<file path="config.mk">
export PLATFORM = ihp-sg13g2
export DESIGN_NAME = shiftreg_sequencer_flat
export DESIGN_NICKNAME = d
export VERILOG_FILES = /design/src/rtl/shiftreg_ctrl_pkg.sv /design/src/rtl/shiftreg_sequencer_if.sv /design/src/rtl/shiftreg_shift_counter.sv /design/src/rtl/shiftreg_sequencer.sv /design/src/flat_wrapper.sv
export SDC_FILE = /design/constraint.sdc
export NUM_CORES = 1
export LEC_CHECK = 0
export BUFFER_PORTS_ARGS = -buffer_cell sg13g2_buf_2
export CELL_PAD_IN_SITES_DETAIL_PLACEMENT = 1
export CELL_PAD_IN_SITES_GLOBAL_PLACEMENT = 1
export CORE_MARGIN = 20
export CORE_UTILIZATION = 39
export DETAILED_ROUTE_END_ITERATION = 8
export HOLD_SLACK_MARGIN = 0.05
export PLACE_DENSITY = 0.9
export SYNTH_ARGS = -nofsm -noshare
export SYNTH_HDL_FRONTEND = slang
export SYNTH_SLANG_ARGS = --single-unit
</file>
<file path="constraint.sdc">
create_clock -name clock -period 1.1 [get_ports clock]
set_input_delay 0 -clock clock [delete_from_list [all_inputs] [get_ports clock]]
set_output_delay 0 -clock clock [all_outputs]
set_load 0.01 [all_outputs]
</file>
<file path="src/rtl/shiftreg_ctrl_pkg.sv">
`default_nettype none
// ============================================================================
//  Module   : shiftreg_ctrl_pkg
//  Brief    : Shared state encoding and length clamp for the shift-register
//             sequencer.
//  Revision : 1.0
// ============================================================================
package shiftreg_ctrl_pkg;

    typedef enum logic [2:0] {
        IDLE  = 3'd0,
        LOAD  = 3'd1,
        SHIFT = 3'd2,
        CLEAR = 3'd3,
        DONE  = 3'd4
    } state_t;

    function automatic int unsigned clamp_len(input int unsigned len,
                                              input int unsigned max_len);
        return (len > max_len) ? max_len : len;
    endfunction

endpackage
`default_nettype wire

</file>
<file path="src/rtl/shiftreg_sequencer_if.sv">
`default_nettype none
// ============================================================================
//  Module   : shiftreg_sequencer_if
//  Brief    : Command valid/ready channel into the shift-register sequencer.
//  Revision : 1.0
// ============================================================================
interface shiftreg_sequencer_if #(
    parameter int SHIFT_WIDTH = 8,
    parameter int CNT_W       = $clog2(SHIFT_WIDTH + 1)
) ();
    logic                   cmd_valid;
    logic                   cmd_ready;
    logic                   cmd_clr;
    logic [SHIFT_WIDTH-1:0] cmd_data;
    logic [CNT_W-1:0]       cmd_len;

    modport master (output cmd_valid, cmd_clr, cmd_data, cmd_len, input  cmd_ready);
    modport slave  (input  cmd_valid, cmd_clr, cmd_data, cmd_len, output cmd_ready);
endinterface
`default_nettype wire

</file>
<file path="src/rtl/shiftreg_shift_counter.sv">
`default_nettype none
// ============================================================================
//  Module   : shiftreg_shift_counter
//  Brief    : Loadable down-counter tracking remaining shift cycles.
//  Revision : 1.0
// ============================================================================
module shiftreg_shift_counter #(
    parameter int CNT_W = 4
) (
    input  logic             clock,
    input  logic             aclr,
    input  logic             load,
    input  logic [CNT_W-1:0] load_value,
    input  logic             dec,
    output logic [CNT_W-1:0] count,
    output logic             is_last
);
    logic [CNT_W-1:0] r_count;

    // Saturates at zero so a stray decrement can never wrap.
    always_ff @(posedge clock or posedge aclr) begin
        if (aclr) begin
            r_count <= '0;
        end else if (load) begin
            r_count <= load_value;
        end else if (dec && (r_count != '0)) begin
            r_count <= r_count - CNT_W'(1);
        end
    end

    assign count   = r_count;
    assign is_last = (r_count == CNT_W'(1));
endmodule
`default_nettype wire

</file>
<file path="src/rtl/shiftreg_sequencer.sv">
`default_nettype none
// ============================================================================
//  Module   : shiftreg_sequencer
//  Brief    : Accepts load/clear commands and strobes a shift register through
//             load, shift and clear sequences with a done pulse.
//  Revision : 1.0
// ============================================================================
module shiftreg_sequencer
    import shiftreg_ctrl_pkg::*;
#(
    parameter int SHIFT_WIDTH = 8,
    parameter int CNT_W       = $clog2(SHIFT_WIDTH + 1)
) (
    input  logic                   clock,
    input  logic                   aclr,
    shiftreg_sequencer_if.slave    cmd,
    input  logic                   abort,
    output logic [SHIFT_WIDTH-1:0] sr_data,
    output logic                   sr_load,
    output logic                   sr_enable,
    output logic                   sr_sclr,
    output logic                   busy,
    output logic                   done,
    output logic [CNT_W-1:0]       shifts_left
);
    state_t                 r_state;
    state_t                 w_next;
    logic [SHIFT_WIDTH-1:0] r_data;
    logic [CNT_W-1:0]       r_len;
    logic                   w_xfer;
    logic                   w_cnt_load;
    logic                   w_cnt_dec;
    logic [CNT_W-1:0]       w_count;
    logic                   w_is_last;

    assign w_xfer     = cmd.cmd_valid && (r_state == IDLE);
    assign w_cnt_load = (r_state == LOAD);
    assign w_cnt_dec  = (r_state == SHIFT);

    always_ff @(posedge clock or posedge aclr) begin
        if (aclr) begin
            r_state <= IDLE;
        end else begin
            r_state <= w_next;
        end
    end

    always_ff @(posedge clock or posedge aclr) begin
        if (aclr) begin
            r_data <= '0;
            r_len  <= '0;
        end else if (w_xfer) begin
            r_data <= cmd.cmd_data;
            r_len  <= CNT_W'(clamp_len(32'(cmd.cmd_len), SHIFT_WIDTH));
        end
    end

    shiftreg_shift_counter #(
        .CNT_W (CNT_W)
    ) u_counter (
        .clock      (clock),
        .aclr       (aclr),
        .load       (w_cnt_load),
        .load_value (r_len),
        .dec        (w_cnt_dec),
        .count      (w_count),
        .is_last    (w_is_last)
    );

    // Abort takes priority over the normal LOAD/SHIFT exits.
    always_comb begin
        w_next = r_state;
        case (r_state)
            IDLE:    if (cmd.cmd_valid) w_next = cmd.cmd_clr ? CLEAR : LOAD;
            LOAD:    if (abort) w_next = CLEAR;
                     else       w_next = (r_len == '0) ? DONE : SHIFT;
            SHIFT:   if (abort) w_next = CLEAR;
                     else if (w_is_last) w_next = DONE;
            CLEAR:   w_next = DONE;
            DONE:    w_next = IDLE;
            default: w_next = IDLE;
        endcase
    end

    always_comb begin
        sr_load     = 1'b0;
        sr_enable   = 1'b0;
        sr_sclr     = 1'b0;
        done        = 1'b0;
        shifts_left = '0;
        busy        = (r_state != IDLE);
        case (r_state)
            LOAD: begin
                sr_load   = 1'b1;
                sr_enable = 1'b1;
            end
            SHIFT: begin
                sr_enable   = 1'b1;
                shifts_left = w_count;
            end
            CLEAR:   sr_sclr = 1'b1;
            DONE:    done    = 1'b1;
            default: ;
        endcase
    end

    assign cmd.cmd_ready = (r_state == IDLE);
    assign sr_data       = r_data;
endmodule
`default_nettype wire

</file>
<file path="src/flat_wrapper.sv">
// flat-port wrapper written by rule: the top's interface ports become plain ports
module shiftreg_sequencer_flat import shiftreg_ctrl_pkg::*;
#(
    parameter int SHIFT_WIDTH = 8,
    parameter int CNT_W       = $clog2(SHIFT_WIDTH + 1)
)
  (clock, aclr, abort, sr_data, sr_load, sr_enable, sr_sclr, busy, done, shifts_left, cmd_cmd_valid, cmd_cmd_clr, cmd_cmd_data, cmd_cmd_len, cmd_cmd_ready);
  shiftreg_sequencer_if #(.SHIFT_WIDTH(SHIFT_WIDTH), .CNT_W(CNT_W)) cmd_i ();
  input  logic clock;
  input  logic aclr;
  input  logic abort;
  output logic [SHIFT_WIDTH-1:0] sr_data;
  output logic sr_load;
  output logic sr_enable;
  output logic sr_sclr;
  output logic busy;
  output logic done;
  output logic [CNT_W-1:0] shifts_left;
  input wire logic [$bits(cmd_i.cmd_valid)-1:0] cmd_cmd_valid;
  input wire logic [$bits(cmd_i.cmd_clr)-1:0] cmd_cmd_clr;
  input wire logic [$bits(cmd_i.cmd_data)-1:0] cmd_cmd_data;
  input wire logic [$bits(cmd_i.cmd_len)-1:0] cmd_cmd_len;
  output wire logic [$bits(cmd_i.cmd_ready)-1:0] cmd_cmd_ready;
  assign cmd_i.cmd_valid = cmd_cmd_valid;
  assign cmd_i.cmd_clr = cmd_cmd_clr;
  assign cmd_i.cmd_data = cmd_cmd_data;
  assign cmd_i.cmd_len = cmd_cmd_len;
  assign cmd_cmd_ready = cmd_i.cmd_ready;
  shiftreg_sequencer #(.SHIFT_WIDTH(SHIFT_WIDTH), .CNT_W(CNT_W)) u_core (.clock(clock), .aclr(aclr), .cmd(cmd_i), .abort(abort), .sr_data(sr_data), .sr_load(sr_load), .sr_enable(sr_enable), .sr_sclr(sr_sclr), .busy(busy), .done(done), .shifts_left(shifts_left));
endmodule
</file>
==> results of run 1 <==
-- power groups by stage --
stage | registers [mW] | clock network (mW) | logic (mW)
2_1_floorplan | 1.53 | 0 | 0.673
3_3_place_gp | 1.53 | 0 | 1.01
3_5_place_dp | 1.54 | 0 | 1.05
4_1_cts | 1.53 | 0.241 | 1.08
5_1_grt | 1.56 | 0.268 | 1.20
6_report | 1.53 | 0.236 | 1.07
-- per-stage QoR --
step	cells	worst slack, ns
after floorplan	96	0.171
after global placement	136	0.143
after detailed placement	136	0.134
after CTS	158	0.0303
after global routing	158	0.0134
final	158	0.0977
-- state kept, by name, summed over array words and instances, names as in the netlist --
register	cells
u_core.r_len	4
u_core.r_state	3
u_core.u_counter.count	4
u_core.sr_data	8
-- worst max path at each step --
stage,from,to,slack (ns),cells past startpoint
2_1_floorplan,u_core.r_state[2],u_core.sr_data[0],0.17,4
4_1_cts,u_core.r_state[1],sr_enable,0.03,6
5_1_grt,u_core.r_state[1],u_core.u_counter.count[1],0.01,4
3_3_place_gp,u_core.r_state[1],u_core.u_counter.count[3],0.14,6
3_5_place_dp,u_core.r_state[1],u_core.u_counter.count[3],0.13,6
6_report,u_core.r_state[1],sr_enable,0.1,6
-- logic make-up (layout without fill, tap and decap cells) --
kind of cell / Yosys count / count (layout) / synth area share [%]
and+or+nand+nor: 42 / 42 / 21.4
DFF: 19 / 19 / 53.4
AOI/OAI and AO/OA: 13 / 13 / 6.97
muxes: 11 / 11 / 12.0
buffers and inverters: 10 / 72 / 5.41
xor gates and xnor gates: 1 / 1 / 0.833
-- critical path, stage by stage, from the launching register on --
cell and delay (ns):
dfrbpq_1 0.24, buf_2 0.13, nor2_1 0.08, nand2_2 0.10, buf_2 0.14, nand2_1 0.04
buf_2 0.09
-- layout make-up --
cell class	count	area, sq um	area share (%)
clock inverters	1	5.44	0.229
clock buffers	5	45.4	1.91
multi-input cells	67	719	30.2
flip-flops and latches	19	931	39.1
repair buffers	59	640	26.9
inverters	7	38.1	1.60
-- metal layers --
layer | GRT usage (%) | routed length, microns | up-vias
Metal5 | 0 | 0 | -
Metal4 | 0 | 23 | 0
Metal3 | 8.26 | 1830 | 4
Metal2 | 13.9 | 2280 | 377
Metal1 | - | - | 465
-- what timing repair did --
action,in CTS,in global routing
hold endpoints to repair,13,0
resized for setup,0,2
endpoints found under the setup margin,0,1
hold buffers,16,0
-- synth_stat cells (all sizes together) --
cell	number
and3	1
nand2	13
xnor2	1
inv	7
nor2	7
buf	3
a21oi	3
nand2b	5
a22oi	2
nor4	3
dfrbpq	19
nor2b	1
nand3b	1
mux2	11
nor3	4
and2	4
nand3	2
nand4	1
o21ai	8
==> metrics, run 1 <==
Switching Fraction 28.8%; final hold slack 0.105 ns; Initial Utilization 43.5%; # nets final 176; post-detailed-route count of antenna-violating nets 0; critical path endpoint category output pin; hold endpoint u_core.r_state[1]; leading cell type in the layout, fill and taps excluded buf_2; setup TNS 0 ns; max-fanout violation count 0; Yosys top cell by area dfrbpq_1; R2R depth 5; number of rows in the core area 16; total grt overflow 0; DP Area 2060 sq um; hold wc startpoint abort; clock tree root driver cell buf_2; ranking of synthesized cells by area dfrbpq_1 53%, mux2_1 6.2%, mux2_2 5.7%; status complete, no violations; final setup fails 0; Wirelength per Cell 26.2 microns; synthesized instance count 96; # port buffers 34; VDD IR-drop max 8.74 mV; drt via density 5.35; Post-CTS Setup Bufs 0; 1st-iter DRT viols 19; fin util 59.4%; PD cells 1190 nW/um^2; FILL cells 270; cell internal pwr 2.02 mW; total chip power 2.84 mW; max-cap viol count 0; antenna violations before repair 0; final worst path period share 91.1%; worst skew pair latency 0.19 ns; clock-pin transition on the worst setup and hold timing paths 0.05 ns; Pins Over Slew Limit 0; worst hold path type in2reg; Seq pwr share 53.9%; CTS Buffer Depth 2; Logic pwr share 37.8%; CORE AREA 4010 sq um; post-DP HPWL 3.10 mm; Worst Setup Start Kind flop; worst r2r src u_core.r_state[0]; DRC errors left 0; YS warnings 1; Pleak 103 nW; R2R Setup Slk 0.13 ns; final hold viol count 0; #FFs+latches synth 19; WL final 4.14 mm; Avg Cell Area, Syn 18.2 sq um; clock sinks 19; number of top-level pins 35; CP arrival 1.00 ns; FF-to-FF End u_core.u_counter.count[2]; minimum clock period 1.00 ns; overall routing resource usage 5.36%; Clock Skews 0.00856 ns; fin area 2380 sq um; most frequent cells in the layout 42 x buf_2, 19 x dfrbpq_1, 16 x dlygate4sd3_1; hold depth 3; slew margin rel. 90.7%; Yosys top cell area share 53.4%; worst-margin pin slew 0.233 ns; fraction of layout cells with a size suffix above 1 31.6%; cell area after synthesis 1740 sq um; drt first pass iters 4; largest net degree at the start of global routing 9; RSZ-0062 raised after global routing no; Antenna Cells 0; worst-path maximum fanout 7; synth-to-layout area growth 36.4%; Synthesized Nets 113; cts bufs inserted 5; fmax 998 MHz; tap cells 0; sw power 0.818 mW; Die Wd 107 microns; die footprint 11400 sq um; CTS tree built; via count 846; Clk pwr share 8.3%; synth unique cells 23; sequential area share after synthesis 53.4%; Die Y 107 microns; H-tree depth 2; Setup CP Type reg2out; GPL Wtd Cong 0.588; first-pass GRT wire length 6.48 mm; vias in the first global route 955; Crit path required time 1.10 ns
(Power assumes the default switching activity.)
==> inputs of run 2 (changes only) <==
--- a/config.mk
+++ b/config.mk
@@ -13,6 +13,7 @@
 export DETAILED_ROUTE_END_ITERATION = 8
 export HOLD_SLACK_MARGIN = 0.05
 export PLACE_DENSITY = 0.9
+export RECOVER_POWER = 100
 export SYNTH_ARGS = -nofsm -noshare
 export SYNTH_HDL_FRONTEND = slang
 export SYNTH_SLANG_ARGS = --single-unit
==> run 2 against run 1 <==
Total power fell by 2.0%. Design area fell by 1.5%. Maximum frequency fell by 2.4%. Die area did not move. First-iteration DRC count rose by 16%. Clock skew barely moved. Cell count did not move. Core utilization fell by 0.91 points. Largest cell class unchanged. Largest power group unchanged.
==> metrics, run 2 (same netlist as run 1, synthesis figures left out) <==
leading cell type in the layout, fill and taps excluded buf_2 (unchanged); clock tree root driver cell buf_2 (unchanged); max FFs per register 8 (unchanged); cts bufs inserted 5 (unchanged); # port buffers 34 (unchanged); final setup fails 0 (unchanged); slew margin rel. 90.7% (about the same); tap cells 0 (unchanged); number of top-level pins 35 (unchanged); overall routing resource usage 5.36% (unchanged); worst skew pair latency 0.19 ns (about the same); first-pass GRT wire length 6.48 mm (unchanged); 1st-iter DRT viols 22 (was 19); clock sinks 19 (unchanged); antenna violations before repair 0 (unchanged); number of rows in the core area 16 (unchanged); Die Wd 107 microns (unchanged); setup TNS 0 ns (unchanged); routed length on Metal2 2.27 mm (was 2.28 mm); PD cells 1190 nW/um^2 (about the same); Pins Over Slew Limit 0 (unchanged); synth-to-layout area growth 34.3% (was 36.4%); critical path endpoint category flop (was output pin); worst-path maximum fanout 7 (unchanged); Pleak 103 nW (about the same); R2R Setup Slk 0.07 ns (was 0.13 ns); R2R depth 4 (was 5); WL final 4.13 mm (was 4.14 mm); drt via density 5.39 (was 5.35); # nets final 176 (unchanged); DRC errors left 0 (unchanged); Setup WS post-layout 0.0732 ns (was 0.0977 ns); routed length on Metal4 23 microns (unchanged); CTS Buffer Depth 2 (unchanged); max-cap viol count 0 (unchanged); Initial Utilization 43.5% (unchanged); drt first pass iters 4 (unchanged); Die Y 107 microns (unchanged); Worst Setup Start Kind flop (unchanged); CORE AREA 4010 sq um (unchanged); Wirelength per Cell 26.1 microns (was 26.2 microns); Setup CP Type reg2reg (was reg2out); worst slack, placed 0.134 ns (unchanged); final hold viol count 0 (unchanged); Clock Skews 0.00880 ns (was 0.00856 ns); H-tree depth 2 (unchanged); most frequent cells in the layout 26 x buf_2, 22 x buf_1, 19 x dfrbpq_1 (was 42 x buf_2, 19 x dfrbpq_1, 16 x dlygate4sd3_1); status complete, no violations (unchanged); VDD IR-drop max 8.66 mV (was 8.74 mV); RSZ-0062 raised after global routing no (unchanged); fraction of layout cells with a size suffix above 1 20.9% (was 31.6%); final worst path period share 93.3% (was 91.1%); worst hold path type in2reg (unchanged); post-DP HPWL 3.10 mm (unchanged); largest net degree at the start of global routing 9 (unchanged); total grt overflow 0 (unchanged); final hold slack 0.104 ns (was 0.105 ns); minimum clock period 1.03 ns (was 1.00 ns); hold depth 3 (unchanged); routed wl Metal3 1.83 mm (about the same); GPL Wtd Cong 0.588 (unchanged); Antenna Cells 0 (unchanged); via count 852 (was 846); fmax 974 MHz (was 998 MHz); CP arrival 1.10 ns (was 1.00 ns); Crit path required time 1.17 ns (was 1.10 ns); die footprint 11400 sq um (unchanged); vias in the first global route 955 (unchanged); clock-pin transition on the worst setup and hold timing paths 0.05 ns (about the same); worst-margin pin slew 0.233 ns (about the same); Post-CTS Setup Bufs 0 (unchanged); CTS tree built (unchanged); max-fanout violation count 0 (unchanged); post-detailed-route count of antenna-violating nets 0 (unchanged)
==> run 2: what timing repair did <==
| item | CTS | global route |
|---|---|---|
| setup endpoints to repair | 0 | 1 |
| gates resized for setup | 0 | 2 |
| hold buffers | 16 | 0 |
| endpoints found under the hold margin | 13 | 0 |
==> run 2: critical path, cell delays in order, from the launching register on <==
cell and delay (ns):
dfrbpq_1 0.23, nor3_1 0.19, nand2_2 0.18, buf_2 0.16, mux2_2 0.15
==> run 2: where the power goes <==
part,switching (mW),internal (mW)
clock,0.143,0.0931
combinational,0.521,0.503
sequential,0.150,1.37
==> run 2: final timing paths <==
check / from / end
max in group asynchronous: aclr / u_core.sr_data[3]
min in group asynchronous: aclr / u_core.u_counter.count[0]
hold / removal: abort / u_core.r_state[1]
setup reg to reg: u_core.r_state[2] / u_core.sr_data[2]
hold reg to reg: u_core.r_len[1] / u_core.r_len[1]
setup / recovery: u_core.r_state[2] / u_core.sr_data[2]
==> run 2: cell type report <==
type                            count  area (sq um)
Multi-Input combinational cell     67           711
Clock buffer                        5          45.4
Sequential cell                    19           931
Timing Repair Buffer               59           611
Clock inverter                      1          5.44
Inverter                            7          38.1
Fill cell                         277          1660
==> run 2: metal layers <==
layer   track usage [%]  vias to the layer above  share of wire (%)
Metal5                0                        -                  0
Metal4                0                        0               0.56
Metal3             8.26                        4                 44
Metal2             13.9                      384                 55
Metal1                -                      464                  -
==> run 2: per-stage QoR <==
step	std cells	cell area [sq um]	total power, mW	util (%)
after CTS	158	2380	2.85	59.3
final	158	2340	2.78	58.5
after global placement	136	2060	2.54	51.5
after detailed placement	136	2060	2.58	51.5
after global routing	158	2340	2.97	58.5
after floorplan	96	1740	2.20	-
==> inputs of run 3 (changes only) <==
--- a/config.mk
+++ b/config.mk
@@ -5,6 +5,7 @@
 export SDC_FILE = /design/constraint.sdc
 export NUM_CORES = 1
 export LEC_CHECK = 0
+export ABC_AREA = 1
 export BUFFER_PORTS_ARGS = -buffer_cell sg13g2_buf_2
 export CELL_PAD_IN_SITES_DETAIL_PLACEMENT = 1
 export CELL_PAD_IN_SITES_GLOBAL_PLACEMENT = 1
@@ -12,7 +13,7 @@
 export CORE_UTILIZATION = 39
 export DETAILED_ROUTE_END_ITERATION = 8
 export HOLD_SLACK_MARGIN = 0.05
-export PLACE_DENSITY = 0.9
+export PLACE_DENSITY = 0.91
 export RECOVER_POWER = 100
 export SYNTH_ARGS = -nofsm -noshare
 export SYNTH_HDL_FRONTEND = slang
==> run 3 against run 2 <==
Die area grew 2.5%. Worst hold slack improved by 0.046 ns. Routed wire length rose by 3.7%. Sequential cell count unchanged. Design area grew 0.85%. Non-clock buffer count fell by 7. Setup slack better by 0.027 ns. Synthesized cell count is 21% higher. Area after synthesis grew 4.0%. First-iteration DRC count grew 110%. Core utilization decreased by 4.2 points. Highest routed layer unchanged.
==> metrics, run 3 <==
#FFs+latches synth 19 (unchanged); worst r2r src u_core.r_state[0] (was u_core.r_state[2]); total grt overflow 0 (unchanged); largest net degree at the start of global routing 9 (unchanged); Pins Over Slew Limit 0 (unchanged); sequential area share after synthesis 51.4% (was 53.4%); tap cells 0 (unchanged); Global Route Metal2 Usage 14.8% (was 13.9%); status complete, no violations (unchanged); fmax 1000 MHz (was 974 MHz); Metal3 Track Usage GR 7.08% (was 8.26%); PD cells 1280 nW/um^2 (was 1190 nW/um^2); most frequent cells in the layout 24 x buf_2, 20 x buf_1, 19 x nand2_1, 19 x dfrbpq_1 (was 26 x buf_2, 22 x buf_1, 19 x dfrbpq_1); synth unique cells 20 (was 23); drt via density 5.37 (was 5.39); via count 929 (was 852); simple logic cell fraction of the synthesized area 23.9% (was 21.4%); post-detailed-route count of antenna-violating nets 0 (unchanged); max FFs per register 8 (unchanged); Synth Flop Type dfrbpq_1 (unchanged); Setup CP Type reg2reg (unchanged); max-cap viol count 0 (unchanged); WL final 4.28 mm (was 4.13 mm); post-synthesis xor/xnor area fraction 1.60% (was 0.833%); 1st-iter DRT viols 47 (was 22); synthesized instance count 116 (was 96); Crit path required time 1.17 ns (about the same); drt first pass iters 4 (unchanged); post-synthesis mux area share 8.61% (was 12.0%); setup TNS 0 ns (unchanged); antenna violations before repair 0 (unchanged); worst skew pair latency 0.19 ns (about the same); critical path endpoint category flop (unchanged); DRC errors left 0 (unchanged); routing usage on Metal4 0% (unchanged); RSZ-0062 raised after global routing no (unchanged); Avg Cell Area, Syn 15.6 sq um (was 18.2 sq um); CTS Buffer Depth 2 (unchanged); FF-to-FF End u_core.sr_data[3] (was u_core.sr_data[2]); vias in the first global route 999 (was 955); final hold viol count 0 (unchanged); number of rows in the core area 17 (was 16); worst-margin pin slew 0.224 ns (was 0.233 ns); GPL Wtd Cong 0.532 (was 0.588); max-fanout violation count 0 (unchanged); final worst path period share 90.9% (was 93.3%); CTS tree built (unchanged); # port buffers 34 (unchanged); Yosys top cell area share 51.4% (was 53.4%); cell area after synthesis 1810 sq um (was 1740 sq um); ranking of synthesized cells by area dfrbpq_1 51%, nand2_1 7.2%, nor2_1 6.8% (was dfrbpq_1 53%, mux2_1 6.2%, mux2_2 5.7%); Die Wd 108 microns (was 107 microns); R2R depth 5 (was 4); VDD IR-drop max 7.65 mV (was 8.66 mV); Yosys top cell by area dfrbpq_1 (unchanged); Die Y 108 microns (was 107 microns); minimum clock period 1.00 ns (was 1.03 ns); final hold slack 0.150 ns (was 0.104 ns); final setup fails 0 (unchanged); top-count cell post-synth dfrbpq_1 (unchanged); Synthesized Nets 133 (was 113); H-tree depth 2 (unchanged); compound-cell area share of the yosys netlist 6.51% (was 6.97%); synth-to-layout area growth 30.3% (was 34.3%); post-DP HPWL 3.51 mm (was 3.10 mm); Pleak 120 nW (was 103 nW); number of top-level pins 35 (unchanged); synth cell count leaders 19 x dfrbpq_1, 18 x nand2_1, 17 x inv_1, 17 x nor2_1, 9 x o21ai_1 (was 19 x dfrbpq_1, 11 x nand2_1, 8 x o21ai_1); cts bufs inserted 5 (unchanged); Wirelength per Cell 24.7 microns (was 26.1 microns); clock-pin transition on the worst setup and hold timing paths 0.05 ns (about the same); clock tree root driver cell buf_2 (unchanged); Initial Utilization 41.7% (was 43.5%); Antenna Cells 0 (unchanged); clock sinks 19 (unchanged); first-pass GRT wire length 6.66 mm (was 6.48 mm); worst-path maximum fanout 8 (was 7); R2R Setup Slk 0.10 ns (was 0.07 ns); die footprint 11700 sq um (was 11400 sq um); YS warnings 1 (unchanged); Worst Setup Start Kind flop (unchanged); # nets final 191 (was 176); Post-CTS Setup Bufs 0 (unchanged); largest family of logic cells by synthesized area simple AND/OR/NAND/NOR gates (unchanged); fraction of layout cells with a size suffix above 1 21.4% (was 20.9%); CP arrival 1.07 ns (was 1.10 ns); Clock Skews 0.00735 ns (was 0.00880 ns); slew margin rel. 91.1% (was 90.7%); leading cell type in the layout, fill and taps excluded buf_2 (unchanged); worst hold path type in2async (was in2reg); overall routing resource usage 5.21% (was 5.36%); FILL cells 316 (was 277); GRT busiest layer Metal2 (unchanged); CORE AREA 4350 sq um (was 4010 sq um)
[run 3: cell count changes after synthesis, sizes merged, moves of 2 or more]
cell    previous run  this run
inv                7        20
nand2             13        21
nand2b             5         1
nand3              2         6
nor2b              1         3
nor2               7        19
and2               4         0
buf                3         1
a22oi              2         0
nor4               3         0
mux2              11         8
[run 3: through the flow]
stage          cells  power, mW  worst slack (ns)  util, %  area (sq um)
2_1_floorplan    116       2.38             0.157        -          1810
3_3_place_gp     154       2.76             0.194     49.1          2140
3_5_place_dp     154       2.87             0.137     49.1          2140
4_1_cts          173       3.12             0.106     55.2          2400
5_1_grt          173       3.25            0.0220     54.3          2360
6_report         173       3.03             0.100     54.3          2360
[run 3: worst max-delay path by stage]
stage	from	to	slack, ns	cells past startpoint
after floorplan	u_core.r_state[0]	u_core.sr_data[0]	0.16	5
after global placement	u_core.r_state[0]	u_core.sr_data[5]	0.19	5
after detailed placement	u_core.r_state[0]	u_core.sr_data[3]	0.14	5
after CTS	u_core.r_state[2]	shifts_left[2]	0.11	6
after global routing	u_core.r_state[0]	u_core.sr_data[3]	0.02	5
final	u_core.r_state[0]	u_core.sr_data[3]	0.10	5
[run 3: final cells by class]
cell class / instances / area [sq um] / share of cell area, %
flip-flops and latches: 19 / 931 / 39.4
inverters: 20 / 122 / 5.15
repair buffers: 52 / 530 / 22.4
multi-input cells: 76 / 729 / 30.9
clock inverters: 1 / 5.44 / 0.230
clock buffers: 5 / 45.4 / 1.92
[run 3: cell families (layout without fill, tap and decap cells)]
group	after synthesis	in the layout
and+or+nand+nor	53	53
buffers and inverters	21	78
DFF	19	19
AOI/OAI and AO/OA	13	13
muxes	8	8
xor gates and xnor gates	2	2
[run 3: layer usage]
metal | share of wire [%] | wire (microns)
Metal2 | 61 | 2600
Metal3 | 38 | 1620
Metal4 | 1.3 | 55
Metal5 | 0 | 0
[run 3: power breakdown]
part           internal [mW]  switching [mW]  total, mW
sequential              1.41           0.164       1.58
combinational          0.532           0.686       1.22
clock                 0.0931           0.144      0.237
[run 3: repair_timing]
item,CTS,global route
endpoints found under the hold margin,13,0
hold buffers,13,0
gates resized for setup,0,0
[run 3: worst max-delay path, cell delays in order, from the launching register on]
cell	delay, ns
dfrbpq_1	0.25
nor2_2	0.08
nand2_2	0.09
nor2_1	0.10
buf_2	0.17
mux2_2	0.21
